`config.mk`:
```
export PLATFORM = asap7
export DESIGN_NAME = spi_slave
export DESIGN_NICKNAME = d
export VERILOG_FILES = /design/src/rtl/spi_pkg.sv /design/src/rtl/spi_sclk_gen.sv /design/src/rtl/spi_slave.sv
export SDC_FILE = /design/constraint.sdc
export NUM_CORES = 1
export LEC_CHECK = 0
export ABC_AREA = 1
export BUFFER_PORTS_ARGS = -buffer_cell BUFx2_ASAP7_75t_R
export CORE_MARGIN = 1
export CORE_UTILIZATION = 60
export CORNER = TC
export CTS_CLUSTER_DIAMETER = 5
export CTS_CLUSTER_SIZE = 24
export DETAILED_ROUTE_END_ITERATION = 12
export GPL_TIMING_DRIVEN = 0
export PLACE_DENSITY = 0.93
export SKIP_CTS_REPAIR_TIMING = 1
export SYNTH_ARGS = -nofsm -noshare
export SYNTH_HDL_FRONTEND = slang
export SYNTH_SLANG_ARGS = --single-unit
```
`constraint.sdc`:
```
# times in ps, capacitances in fF
create_clock -name clk -period 390 [get_ports clk]
set_clock_uncertainty 20 [all_clocks]
set_input_delay 78 -clock clk [delete_from_list [all_inputs] [get_ports clk]]
set_output_delay 78 -clock clk [all_outputs]
set_load 1 [all_outputs]
```
`src/rtl/spi_pkg.sv`:
```
// Shared types and defaults for the byte-wide SPI shift engine.
`timescale 1ns/1ps
package spi_pkg;

  typedef enum logic [1:0] {
    IDLE  = 2'd0,
    SHIFT = 2'd1,
    DONE  = 2'd2
  } state_t;

  localparam int DATA_W_DEF = 8;

endpackage

```
`src/rtl/spi_sclk_gen.sv`:
```
// Half-period divider: toggles sclk every SCLK_DIV clk cycles while enabled, idle low.
`timescale 1ns/1ps
module spi_sclk_gen #(
  parameter int SCLK_DIV = 1
) (
  input  logic clk,
  input  logic rst_n,
  input  logic en,
  output logic sclk,
  output logic rise_tick,
  output logic fall_tick
);

  localparam int DIV_W = (SCLK_DIV > 1) ? $clog2(SCLK_DIV) : 1;

  logic [DIV_W-1:0] div_cnt;
  logic             tick;

  assign tick      = en && (div_cnt == '0);
  assign rise_tick = tick && !sclk;
  assign fall_tick = tick && sclk;

  // Reloaded while disabled so the first half-period is full length.
  always_ff @(posedge clk or negedge rst_n) begin
    if (!rst_n) begin
      div_cnt <= '0;
      sclk    <= 1'b0;
    end else if (!en) begin
      div_cnt <= DIV_W'(SCLK_DIV - 1);
      sclk    <= 1'b0;
    end else if (tick) begin
      div_cnt <= DIV_W'(SCLK_DIV - 1);
      sclk    <= ~sclk;
    end else begin
      div_cnt <= div_cnt - 1'b1;
    end
  end

endmodule

```
`src/rtl/spi_slave.sv`:
```
// Byte-wide full-duplex shift engine: host strobe loads a byte, shifts it MSB-first on miso
// while sampling mosi, then presents the received byte on out_data.
//   state | meaning
//   IDLE  | sclk low, waiting for cs=0 with wr or rd
//   SHIFT | sclk running, rx on rising sclk, tx on falling sclk
//   DONE  | one cycle, out_data takes rx_reg
`timescale 1ns/1ps
module spi_slave
  import spi_pkg::*;
#(
  parameter int DATA_W   = DATA_W_DEF,
  parameter int SCLK_DIV = 1
) (
  input  logic              clk,
  input  logic              rst_n,
  input  logic [DATA_W-1:0] in_data,
  input  logic              wr,
  input  logic              rd,
  input  logic              cs,
  output logic [DATA_W-1:0] out_data,
  input  logic              mosi,
  output logic              miso,
  output logic              sclk
);

  localparam int CNT_W = $clog2(DATA_W) + 1;

  state_t            state, state_nxt;
  logic [DATA_W-1:0] tx_reg, rx_reg;
  logic [CNT_W-1:0]  bit_cnt;
  logic              start, rise_tick, fall_tick, last_fall;

  assign start     = !cs && (wr || rd);
  assign last_fall = fall_tick && (bit_cnt == CNT_W'(DATA_W - 1));
  // tx_reg is zero outside SHIFT, so miso idles low without extra gating.
  assign miso      = tx_reg[DATA_W-1];

  spi_sclk_gen #(.SCLK_DIV(SCLK_DIV)) u_sclk_gen (
    .clk       (clk),
    .rst_n     (rst_n),
    .en        (state == SHIFT),
    .sclk      (sclk),
    .rise_tick (rise_tick),
    .fall_tick (fall_tick)
  );

  always_ff @(posedge clk or negedge rst_n) begin
    if (!rst_n) state <= IDLE;
    else        state <= state_nxt;
  end

  always_comb begin
    state_nxt = state;
    case (state)
      IDLE:    if (start) state_nxt = SHIFT;
      SHIFT:   if (last_fall) state_nxt = DONE;
      DONE:    state_nxt = IDLE;
      default: state_nxt = IDLE;
    endcase
  end

  always_ff @(posedge clk or negedge rst_n) begin
    if (!rst_n) begin
      tx_reg   <= '0;
      rx_reg   <= '0;
      bit_cnt  <= '0;
      out_data <= '0;
    end else begin
      case (state)
        IDLE: begin
          if (start) begin
            tx_reg  <= wr ? in_data : '0;
            rx_reg  <= '0;
            bit_cnt <= '0;
          end
        end
        SHIFT: begin
          if (rise_tick) rx_reg <= {rx_reg[DATA_W-2:0], mosi};
          if (fall_tick) begin
            tx_reg  <= {tx_reg[DATA_W-2:0], 1'b0};
            bit_cnt <= bit_cnt + CNT_W'(1);
          end
        end
        DONE: begin
          out_data <= rx_reg;
          tx_reg   <= '0;
        end
        default: ;
      endcase
    end
  end

endmodule

```
### After elaboration in Yosys (flattened, before gate mapping)

Cells that the tools add are included.

| operators by class | value |
|---|---|
| reductions and logical operators | 15 |
| muxes and demuxes | 17 |
| add/subtract/negate cells | 2 |
| equal/unequal tests | 8 |
| bitwise gates (word level) | 2 |

Operators with widths:

| cell | count |
|---|---|
| two-way mux 8 bit | 5 |
| one-hot mux 8 bit (3 select lines) | 1 |
| one-hot mux 8 bit (2 select lines) | 1 |
| != test 2 bit, second input constant | 5 |
| AND reduction 3 bit | 3 |
| two-way mux 4 bit | 2 |
| one-hot mux 4 bit (2 select lines) | 1 |
| logical AND 1 bit | 5 |
| adder 4 x 1 -> 4 bit, second input constant | 1 |
| equality test 4 x 3 -> 1 bit, second input constant | 1 |
| two-way mux 1 bit | 4 |
| two-way mux 2 bit | 2 |
| one-hot mux 2 bit (2 select lines) | 1 |
| nonzero test 3 bit | 1 |
| equality test 2 x 1 -> 1 bit, second input constant | 1 |
| equality test 2 bit, second input constant | 1 |
| logical NOT 1 bit | 2 |
| logical NOT 2 bit | 1 |
| NOT 1 bit | 2 |
| AND reduction 2 bit | 1 |
| nonzero test 2 bit | 1 |
| logical OR 1 bit | 1 |
| subtractor 1 bit, second input constant | 1 |

| storage, ports and cells | value |
|---|---|
| register bits | 32 |

### Longest topological paths before layout

Gate-level depths: netlist of the first run.

| depth | value |
|---|---|
| word-level depth | 6 |
| mapped depth | 6 |

### Modules after synthesis

A second synthesis of the first run with hierarchy kept.

| unflattened totals | value |
|---|---|
| cell total of the unflattened synthesis | 177 |
| area total of the unflattened synthesis | 26.127 um^2 |

By module, submodules not included:

| module | instances | area each (um^2) | cells an instance |
|---|---|---|---|
| spi_slave | 1 | 25.340 | 170 |
| spi_sclk_gen | 1 | 0.787 | 7 |

### Worst setup path before layout of the first run

Ideal clock, no wire load.

| timing path | value |
|---|---|
| kind | reg-to-reg |
| start | register state[1] |
| end | register tx_reg[0] |
| library setup time | 28.5 ps |
| data required time | 341.5 ps |
| path slack | 139.7 ps |
| clock period less this slack | 250.3 ps |
| arrival time | 201.8 ps |
| stages on the path, launching flop included | 6 |
| cells stage by stage | DFFASRHQNx1 > BUFx3 > NOR2x2 > INVx3 > NAND3x2 > OAI21x1 |

| on the way | value |
|---|---|
| word-level cells in the longest chain between the ends | 5 |
| elaborated cells between the ends (all ways) | 10 |

RTL lines:

| element | RTL line | RTL |
|---|---|---|
| start, declared | spi_slave.sv:28 | `state_t state, state_nxt;` |
| start signal, assigned | spi_slave.sv:49 | `else state <= state_nxt;` |
| equality test 2 x 1 -> 1 bit | spi_slave.sv:41, spi_slave.sv:69 |  |
| logical AND 1 bit | spi_sclk_gen.sv:19 | `assign tick = en && (div_cnt == '0);` |
| logical AND 1 bit | spi_sclk_gen.sv:21 | `assign fall_tick = tick && sclk;` |
| != test 2 bit (no source line) | -- |  |
| AND reduction 3 bit (no source line) | -- |  |
| end signal, assigned | spi_slave.sv:72 | `tx_reg <= wr ? in_data : '0;` |
| end signal, assigned | spi_slave.sv:80 | `tx_reg <= {tx_reg[DATA_W-2:0], 1'b0};` |
| end, declared | spi_slave.sv:29 | `logic [DATA_W-1:0] tx_reg, rx_reg;` |

Parallel ways exist; a longest one is shown, timed or not.
A chain may end at the register's enable or synchronous reset.

### Worst setup path after layout of the first run

| timing path | value |
|---|---|
| start | register u_sclk_gen.sclk |
| end | output port sclk |

RTL lines:

| element | RTL line | RTL |
|---|---|---|
| start, declared | spi_sclk_gen.sv:9 | `output logic sclk,` |
| start signal, assigned | spi_sclk_gen.sv:33 | `sclk <= ~sclk;` |
| end, declared | spi_slave.sv:23 | `output logic sclk` |

No word-level cell between the ends.

==> results of run 1 <==
critical path: cells and delay by family (launching register included):
kind | cells | cell delay [ps]
buffers and inverters | 2 | 76
DFF | 1 | 83
stage by stage:
step                      cell area (µm²)  hold slack [ps]  setup WS, ps
after floorplan                      25.8             36.7           140
after global placement               28.8             38.3           125
after detailed placement             28.8             40.2           124
after CTS                            29.6             22.3          78.6
after global routing                 29.6             20.6          69.2
final                                29.6             24.2          80.2
worst paths after layout:
| kind | from | endpoint | slack (ps) | depth (start not counted) |
|---|---|---|---|---|
| min reg2reg | rx_reg[7] | rx_reg[7] | 38 | 1 |
| max reg2reg | state[1] | tx_reg[7] | 117 | 5 |
| min | in_data[2] | tx_reg[2] | 24 | 3 |
| max | u_sclk_gen.sclk | sclk | 80 | 2 |
| max in group asynchronous | rst_n | tx_reg[4] | 295 | 1 |
| min in group asynchronous | rst_n | out_data[6] | 24 | 1 |
power by group through the flow:
stage | clock, mW | sequential, mW | combinational (mW)
CTS | 0.0647 | 0.160 | 0.241
global route | 0.0671 | 0.162 | 0.254
global placement | 0 | 0.162 | 0.236
floorplan | 0 | 0.159 | 0.207
detailed placement | 0 | 0.163 | 0.240
finish | 0.0637 | 0.160 | 0.240
kinds of logic after synthesis:
group / Yosys count / synth area share
AO/OA/AOI/OAI: 54 / 0.246
buffers and inverters: 36 / 0.0786
flip-flops: 31 / 0.480
other: 1 / 0.00179
AND/OR/NAND/NOR: 45 / 0.193
metal layers:
layer	global-route usage	vias up
M7	0	-
M6	0	0
M5	0.0271	0
M4	0.0312	22
M3	0.158	82
M2	0.168	905
M1	-	635
cells in the final DEF, fill, tap and decap left out, types with 2 or more instances in the layout:
cell type / n
AND2x2: 2
AND3x1: 8
AO21x1: 9
AOI21x1: 9
BUFx2: 29
BUFx3: 3
BUFx8: 2
DFFASRHQNx1: 31
INVx1: 28
INVx4: 2
NAND2x1: 4
NAND3x1: 3
NAND3x2: 2
NOR2x1: 15
OAI21x1: 36
OR3x1: 2
OR4x1: 7
TIEHIx1: 31
cell type report:
cell class | count | area (µm²)
repair buffers | 23 | 1.68
inverters | 31 | 1.44
plain buffers | 5 | 0.481
flip-flops and latches | 31 | 11.8
fillers | 192 | 9.61
multi-input cells | 99 | 10.8
tie cells | 31 | 1.36
clock inverters | 1 | 0.0875
well taps | 46 | 1.34
clock buffers | 7 | 0.714
==> impl_metrics.json, run 1 <==
{
  "gp_congestion": 0.500,
  "io_pins": 24,
  "pwr_density_cell_nw_per_um2": 15600,
  "min-delay-path-class": "primary input to register",
  "synth-seq-cells": 31,
  "port_buffers": 23,
  "avgSynthCellArea_um2": 0.147,
  "min_period_over_period": 0.794,
  "grt_pass1_vias": 1574,
  "antenna_left": 0,
  "start_kind": "register",
  "async_flop_share": 1.00,
  "fin_total_pwr_uw": 463,
  "synthFlopType": "DFFASRHQNx1",
  "max_freq_mhz": 3230,
  "grt_max_degree": 32,
  "critical_path_class": "register to output pin",
  "drtIter0Drc": 60,
  "p_int_uw": 252,
  "max_cap_violations": 0,
  "synth.cell_area_um2": 24.5,
  "grt_first_pass_wirelength_um": 681,
  "post-synth-top-count-cell": "OAI21x1",
  "cpPeakStageDelay_ps": 83,
  "cts.sinks": 31,
  "synth.area.top_cells": "DFFASRHQNx1 (48%), OAI21x1 (17%), NOR2x1 (5.4%)",
  "clock_latency_ps": 51,
  "crit_slowest_cell": "DFFASRHQNx1",
  "wl_m4_um": 33,
  "avgViaCountPerCell": 6.00,
  "ir_drop_uv": 4970,
  "cts-root-buf": "BUFx2",
  "fin_util": 0.755,
  "start_util": 0.624,
  "synth_warnings": 1,
  "status": "finished, final reports clean",
  "yosys.area.top_type": "DFFASRHQNx1",
  "die_y_um": 8.39,
  "hold_viol_final": 0,
  "die_w_um": 8.39,
  "yosys-top-cells-count": "OAI21x1 (36), DFFASRHQNx1 (31), INVx1 (28), NOR2x1 (15)",
  "yosysSeqAreaShare": 0.480,
  "dr.pass1.iters": 3,
  "synth_top_cell_area_share": 0.480,
  "report.final.slew_viol_count": 0,
  "grt.total_usage": 0.0779,
  "row_count": 23,
  "die_area_um2": 70.4,
  "pwr-share-comb": 0.518,
  "core_um2": 39.2,
  "leakagePower_nw": 19.1,
  "crit_arrival_ps": 212,
  "cts_tree": "built",
  "htree_levels": 2,
  "crit_fanout": 9,
  "pwr-share-clk": 0.138,
  "top_layer": "M5",
  "synth_cell_type_count": 22,
  "syn_inst": 167,
  "syn2layout_area_growth_pct": 21.0,
  "hpwl_um": 294,
  "cp-end-kind": "output pin",
  "required_ps": 292,
  "path_cells": "INVx1, BUFx2",
  "routed_wl_um": 387,
  "dp.cells": 266,
  "wl_per_cell_um": 1.41,
  "p_seq_frac": 0.344,
  "switching_power_uw": 211,
  "clockBufferDepth": 2,
  "grt_overflow": 0,
  "setup-tns-final_ps": 0,
  "stdcell_count": 274,
  "setup_viol": 0,
  "max_slew_margin": 0.586,
  "cts_inserted_buffers": 5,
  "switching_share": 0.455,
  "wl_m3_um": 201,
  "dr_total_vias": 1644,
  "m2Wirelength_um": 135,
  "drive_above_1_share": 0.193,
  "drc_errors": 0,
  "grt_setup_unrepaired": "false",
  "antenna_cells": 0,
  "worst_slew_pin_slew_ps": 133,
  "fin_nets": 241,
  "cts.reportedPaths.clkPinSlew_ps": 30,
  "period_needed_ps": 310
}
No activity file was read; power rests on OpenSTA's default activity.
==> run 2: changes to the inputs <==
- CORE_UTILIZATION: 60 -> 52
- PLACE_DENSITY: 0.93 -> 0.86
- clock period: 390 -> 270 ps (I/O delays scaled with it)
==> run 2 against run 1 <==
Compared with the run above: cell count increased by 3.3%; register-to-register slack got worse by 100 ps; via count unchanged; critical path depth increased by 1; sequential share of layout area decreased by 0.78 points; count of clock-buffer cells in the layout unchanged; first-iteration DRC count decreased by 65%; clock power increased by 41%; critical path type unchanged.
==> impl_metrics.json, run 2 (synthesis results as in run 1) <==
{
  "die_area_um2": 78.6,
  "setup_viol": 0,
  "core_um2": 45.9,
  "period_needed_ps": 258,
  "grt_setup_unrepaired": "false",
  "die_y_um": 8.86,
  "grt_max_degree": 32,
  "leakagePower_nw": 19.9,
  "reg2reg_setup_slack_ps": 13,
  "grt_first_pass_wirelength_um": 684,
  "cts-root-buf": "BUFx2",
  "report.final.slew_viol_count": 0,
  "max_slew_margin": 0.575,
  "routed_wl_um": 409,
  "status": "finished, final reports clean",
  "cpPeakStageDelay_ps": 60,
  "drc_errors": 0,
  "grt_pass1_vias": 1562,
  "dr_total_vias": 1644,
  "io_pins": 24,
  "cts.sinks": 31,
  "grt.total_usage": 0.0701,
  "start_util": 0.533,
  "most-common-layout-cells": "OAI21x1 (36), BUFx2 (33), DFFASRHQNx1 (31), TIEHIx1 (31), INVx1 (27)",
  "min-delay-path-class": "primary input to asynchronous set/reset pin",
  "ir_drop_uv": 4750,
  "crit_fanout": 9,
  "cts_inserted_buffers": 5,
  "port_buffers": 23,
  "pwr_density_cell_nw_per_um2": 22400,
  "max_cap_violations": 0,
  "syn2layout_area_growth_pct": 23.4,
  "cts.reportedPaths.clkPinSlew_ps": 28,
  "start_kind": "register",
  "clock_latency_ps": 49,
  "gp_congestion": 0.508,
  "critical_path_class": "register to output pin",
  "hpwl_um": 307,
  "setup-tns-final_ps": 0,
  "reg2reg_from": "state[0]",
  "path_cells": "BUFx3, INVx2, BUFx2",
  "grt_overflow": 0,
  "drtIter0Drc": 21,
  "fin_nets": 247,
  "crit_arrival_ps": 184,
  "crit_slowest_cell": "DFFASRHQNx1",
  "drive_above_1_share": 0.215,
  "worstRegToRegCells": 5,
  "design_area_um2": 30.2,
  "worst_slew_pin_slew_ps": 136,
  "clockBufferDepth": 2,
  "avgViaCountPerCell": 5.81,
  "cp-end-kind": "output pin",
  "required_ps": 196,
  "htree_levels": 2,
  "min_period_over_period": 0.956,
  "die_w_um": 8.86,
  "wl_per_cell_um": 1.45,
  "reg2reg_to": "bit_cnt[1]",
  "hold_viol_final": 0,
  "final_common_cell": "OAI21x1",
  "cts_tree": "built",
  "row_count": 25,
  "placed_area_um2": 28.9,
  "max_freq_mhz": 3880,
  "dr.pass1.iters": 3,
  "antenna_left": 0,
  "antenna_cells": 0
}
## run 2: metrics by stage
step           total power [mW]  utilization  setup WS, ps  hold WS, ps  instances
2_1_floorplan             0.529            -          19.7         12.8        197
6_report                  0.676        0.658          12.0         1.83        283
3_3_place_gp              0.578        0.630          5.39         38.2        270
4_1_cts                   0.672        0.646         -16.2         1.58        277
3_5_place_dp              0.584        0.630          3.74         38.3        270
5_1_grt                   0.702        0.658          5.19       0.0694        283
## run 2: layer usage
metal  vias to the layer above  GRT usage  wire length (µm)
M5                           0     0.0255                17
M3                          78      0.146               219
M1                         646          -                 -
M2                         897      0.146               143
M6                           0          0                 0
M7                           -          0                 0
M4                          23     0.0238                29
## run 2: cell type report
class                   instances  area [µm²]
flip-flops and latches         31        11.8
multi-input cells              99        10.8
plain buffers                   5       0.481
clock buffers                   7       0.744
inverters                      31        1.46
well taps                      50        1.46
fillers                       242        15.7
tie cells                      31        1.36
repair buffers                 29        2.20
## run 2: critical path: cells and delay by family, from the launching register on
kind / cells / cell delay (ps)
buffers and inverters: 3 / 73
flip-flops: 1 / 60
## run 2: how the worst max path moves through the flow
stage,start,to,cells after the start
after CTS,u_sclk_gen.sclk,sclk,2
after global placement,state[1],tx_reg[4],5
final,u_sclk_gen.sclk,sclk,3
after floorplan,state[1],tx_reg[0],5
after global routing,u_sclk_gen.sclk,sclk,3
after detailed placement,state[1],tx_reg[6],5
## run 2: where the power goes
group	internal [mW]	leakage, nW	switching, mW
combinational	0.133	14.0	0.228
sequential	0.192	5.05	0.0338
clock	0.0466	0.887	0.0434
total	0.371	19.9	0.305
==> run 3: changes to the inputs <==
- CORE_MARGIN: 1 -> 1.2
==> run 3 against run 2 <==
Compared with the run above: die area is 9.2% higher; worst hold slack worse by 3.8 ps; critical endpoint is now tx_reg[3]; sequential share of layout area is 0.43 points lower; largest power group unchanged; critical path depth is 4 higher; register-to-register slack worse by 4 ps; the run now ends with hold timing unresolved; first-iteration DRC count is 110% higher; flip-flop and latch count stayed put; largest cell class unchanged.
==> impl_metrics.json, run 3 (synthesis results as in run 1) <==
{
  "crit_arrival_ps": 272,
  "dr.pass1.iters": 3,
  "cts-root-buf": "BUFx2",
  "gp_congestion": 0.506,
  "pwr-share-comb": 0.527,
  "cpMostUsedCell": "OAI21x1",
  "min-delay-path-class": "primary input to asynchronous set/reset pin",
  "io_pins": 24,
  "required_ps": 282,
  "path_buf_inv": 3,
  "wl_m4_um": 33,
  "antenna_left": 0,
  "grt_pass1_vias": 1517,
  "cts.sinks": 31,
  "syn2layout_area_growth_pct": 24.8,
  "avgViaCountPerCell": 5.76,
  "period_needed_ps": 261,
  "setup_viol": 0,
  "max_slew_margin": 0.577,
  "min_period_over_period": 0.965,
  "drive_above_1_share": 0.231,
  "drtIter0Drc": 44,
  "report.final.slew_viol_count": 0,
  "status": "finished, violations left",
  "grt_first_pass_wirelength_um": 674,
  "htree_levels": 2,
  "start_util": 0.556,
  "clockBufferDepth": 2,
  "wl_per_cell_um": 1.44,
  "grt_overflow": 0,
  "violations": "hold timing",
  "p_seq_frac": 0.335,
  "hpwl_um": 297,
  "drc_errors": 0,
  "final_common_cell": "OAI21x1",
  "hold_viol_final": 4,
  "worst_slew_pin_slew_ps": 135,
  "pwr_density_cell_nw_per_um2": 22400,
  "core_um2": 44.1,
  "dp.cells": 268,
  "start_kind": "register",
  "grt.total_usage": 0.0609,
  "switching_power_uw": 308,
  "p_int_uw": 376,
  "cts_tree": "built",
  "reg2reg_to": "tx_reg[3]",
  "die_y_um": 9.26,
  "wl_m3_um": 211,
  "dr_total_vias": 1648,
  "grt_setup_unrepaired": "false",
  "crit_slowest_cell": "DFFASRHQNx1",
  "reg2reg_from": "state[1]",
  "critical_path_class": "register to register",
  "crit_fanout": 10,
  "max_cap_violations": 0,
  "reg2reg_setup_slack_ps": 9,
  "cpPeakStageDelay_ps": 76,
  "cp-end-kind": "register",
  "row_count": 24,
  "cts_inserted_buffers": 5,
  "worstRegToRegCells": 7,
  "crit_family": "flip-flops",
  "ir_drop_uv": 5450,
  "fillers": 233,
  "die_area_um2": 85.8,
  "switching_share": 0.451,
  "pwr-share-clk": 0.139,
  "port_buffers": 23,
  "die_w_um": 9.26,
  "clock_latency_ps": 50,
  "fin_nets": 251,
  "antenna_cells": 0,
  "grt_max_degree": 32,
  "routed_wl_um": 413,
  "max_freq_mhz": 3840,
  "m2Wirelength_um": 151,
  "cts.reportedPaths.clkPinSlew_ps": 29,
  "leakagePower_nw": 20.4,
  "path_cells": "BUFx3, AND2x2, INVx1, OAI21x1, BUFx6f, OAI21x1, OAI21x1",
  "timing.hold.ws_ps": -1.94,
  "stdcell_count": 286,
  "most-common-layout-cells": "OAI21x1 (36), BUFx2 (35), DFFASRHQNx1 (31), TIEHIx1 (31), INVx1 (27)"
}
==> run 3: worst max path at each step <==
stage / start / endpoint / slack, ps / cells after the start
2_1_floorplan: state[1] / tx_reg[0] / 20 / 5
3_3_place_gp: state[1] / tx_reg[0] / 5 / 5
3_5_place_dp: state[1] / tx_reg[0] / 4 / 5
4_1_cts: u_sclk_gen.sclk / sclk / -18 / 2
5_1_grt: state[1] / tx_reg[0] / 0.9 / 7
6_report: state[1] / tx_reg[3] / 9 / 7
==> run 3: final cells by class <==
class / count / area, µm² / area share
sequential: 31 / 11.8 / 0.385
multi-input combinational: 99 / 10.8 / 0.353
timing repair buffer: 33 / 2.52 / 0.0825
inverter: 31 / 1.46 / 0.0477
tap: 48 / 1.40 / 0.0458
tie: 31 / 1.36 / 0.0444
clock buffer: 7 / 0.744 / 0.0243
buffer: 5 / 0.481 / 0.0157
clock inverter: 1 / 0.0729 / 0.00239
==> run 3: power groups by stage <==
| stage | sequential (mW) | clock (mW) | combinational, mW |
|---|---|---|---|
| 2_1_floorplan | 0.230 | 0 | 0.299 |
| 3_3_place_gp | 0.234 | 0 | 0.344 |
| 3_5_place_dp | 0.235 | 0 | 0.347 |
| 4_1_cts | 0.231 | 0.0955 | 0.348 |
| 5_1_grt | 0.232 | 0.0992 | 0.380 |
| 6_report | 0.229 | 0.0948 | 0.360 |
==> run 3: per-layer routing <==
| layer | track usage | part of all wire | up-vias |
|---|---|---|---|
| M1 | - | - | 655 |
| M2 | 0.131 | 0.37 | 884 |
| M3 | 0.119 | 0.51 | 88 |
| M4 | 0.0178 | 0.080 | 21 |
| M5 | 0.0302 | 0.041 | 0 |
| M6 | 0 | 0 | 0 |
| M7 | 0 | 0 | - |
==> run 3: stage by stage <==
| stage | setup WS (ps) | cell area [µm²] | setup TNS (ps) | power, mW | util |
|---|---|---|---|---|---|
| 6_report | 9.45 | 30.6 | 0 | 0.684 | 0.693 |
| 5_1_grt | 0.869 | 30.6 | 0 | 0.711 | 0.693 |
| 3_3_place_gp | 5.09 | 28.9 | 0 | 0.577 | 0.655 |
| 4_1_cts | -18.2 | 29.7 | -18.2 | 0.675 | 0.674 |
| 3_5_place_dp | 3.51 | 28.9 | 0 | 0.582 | 0.655 |
| 2_1_floorplan | 19.7 | 25.8 | 0 | 0.529 | - |
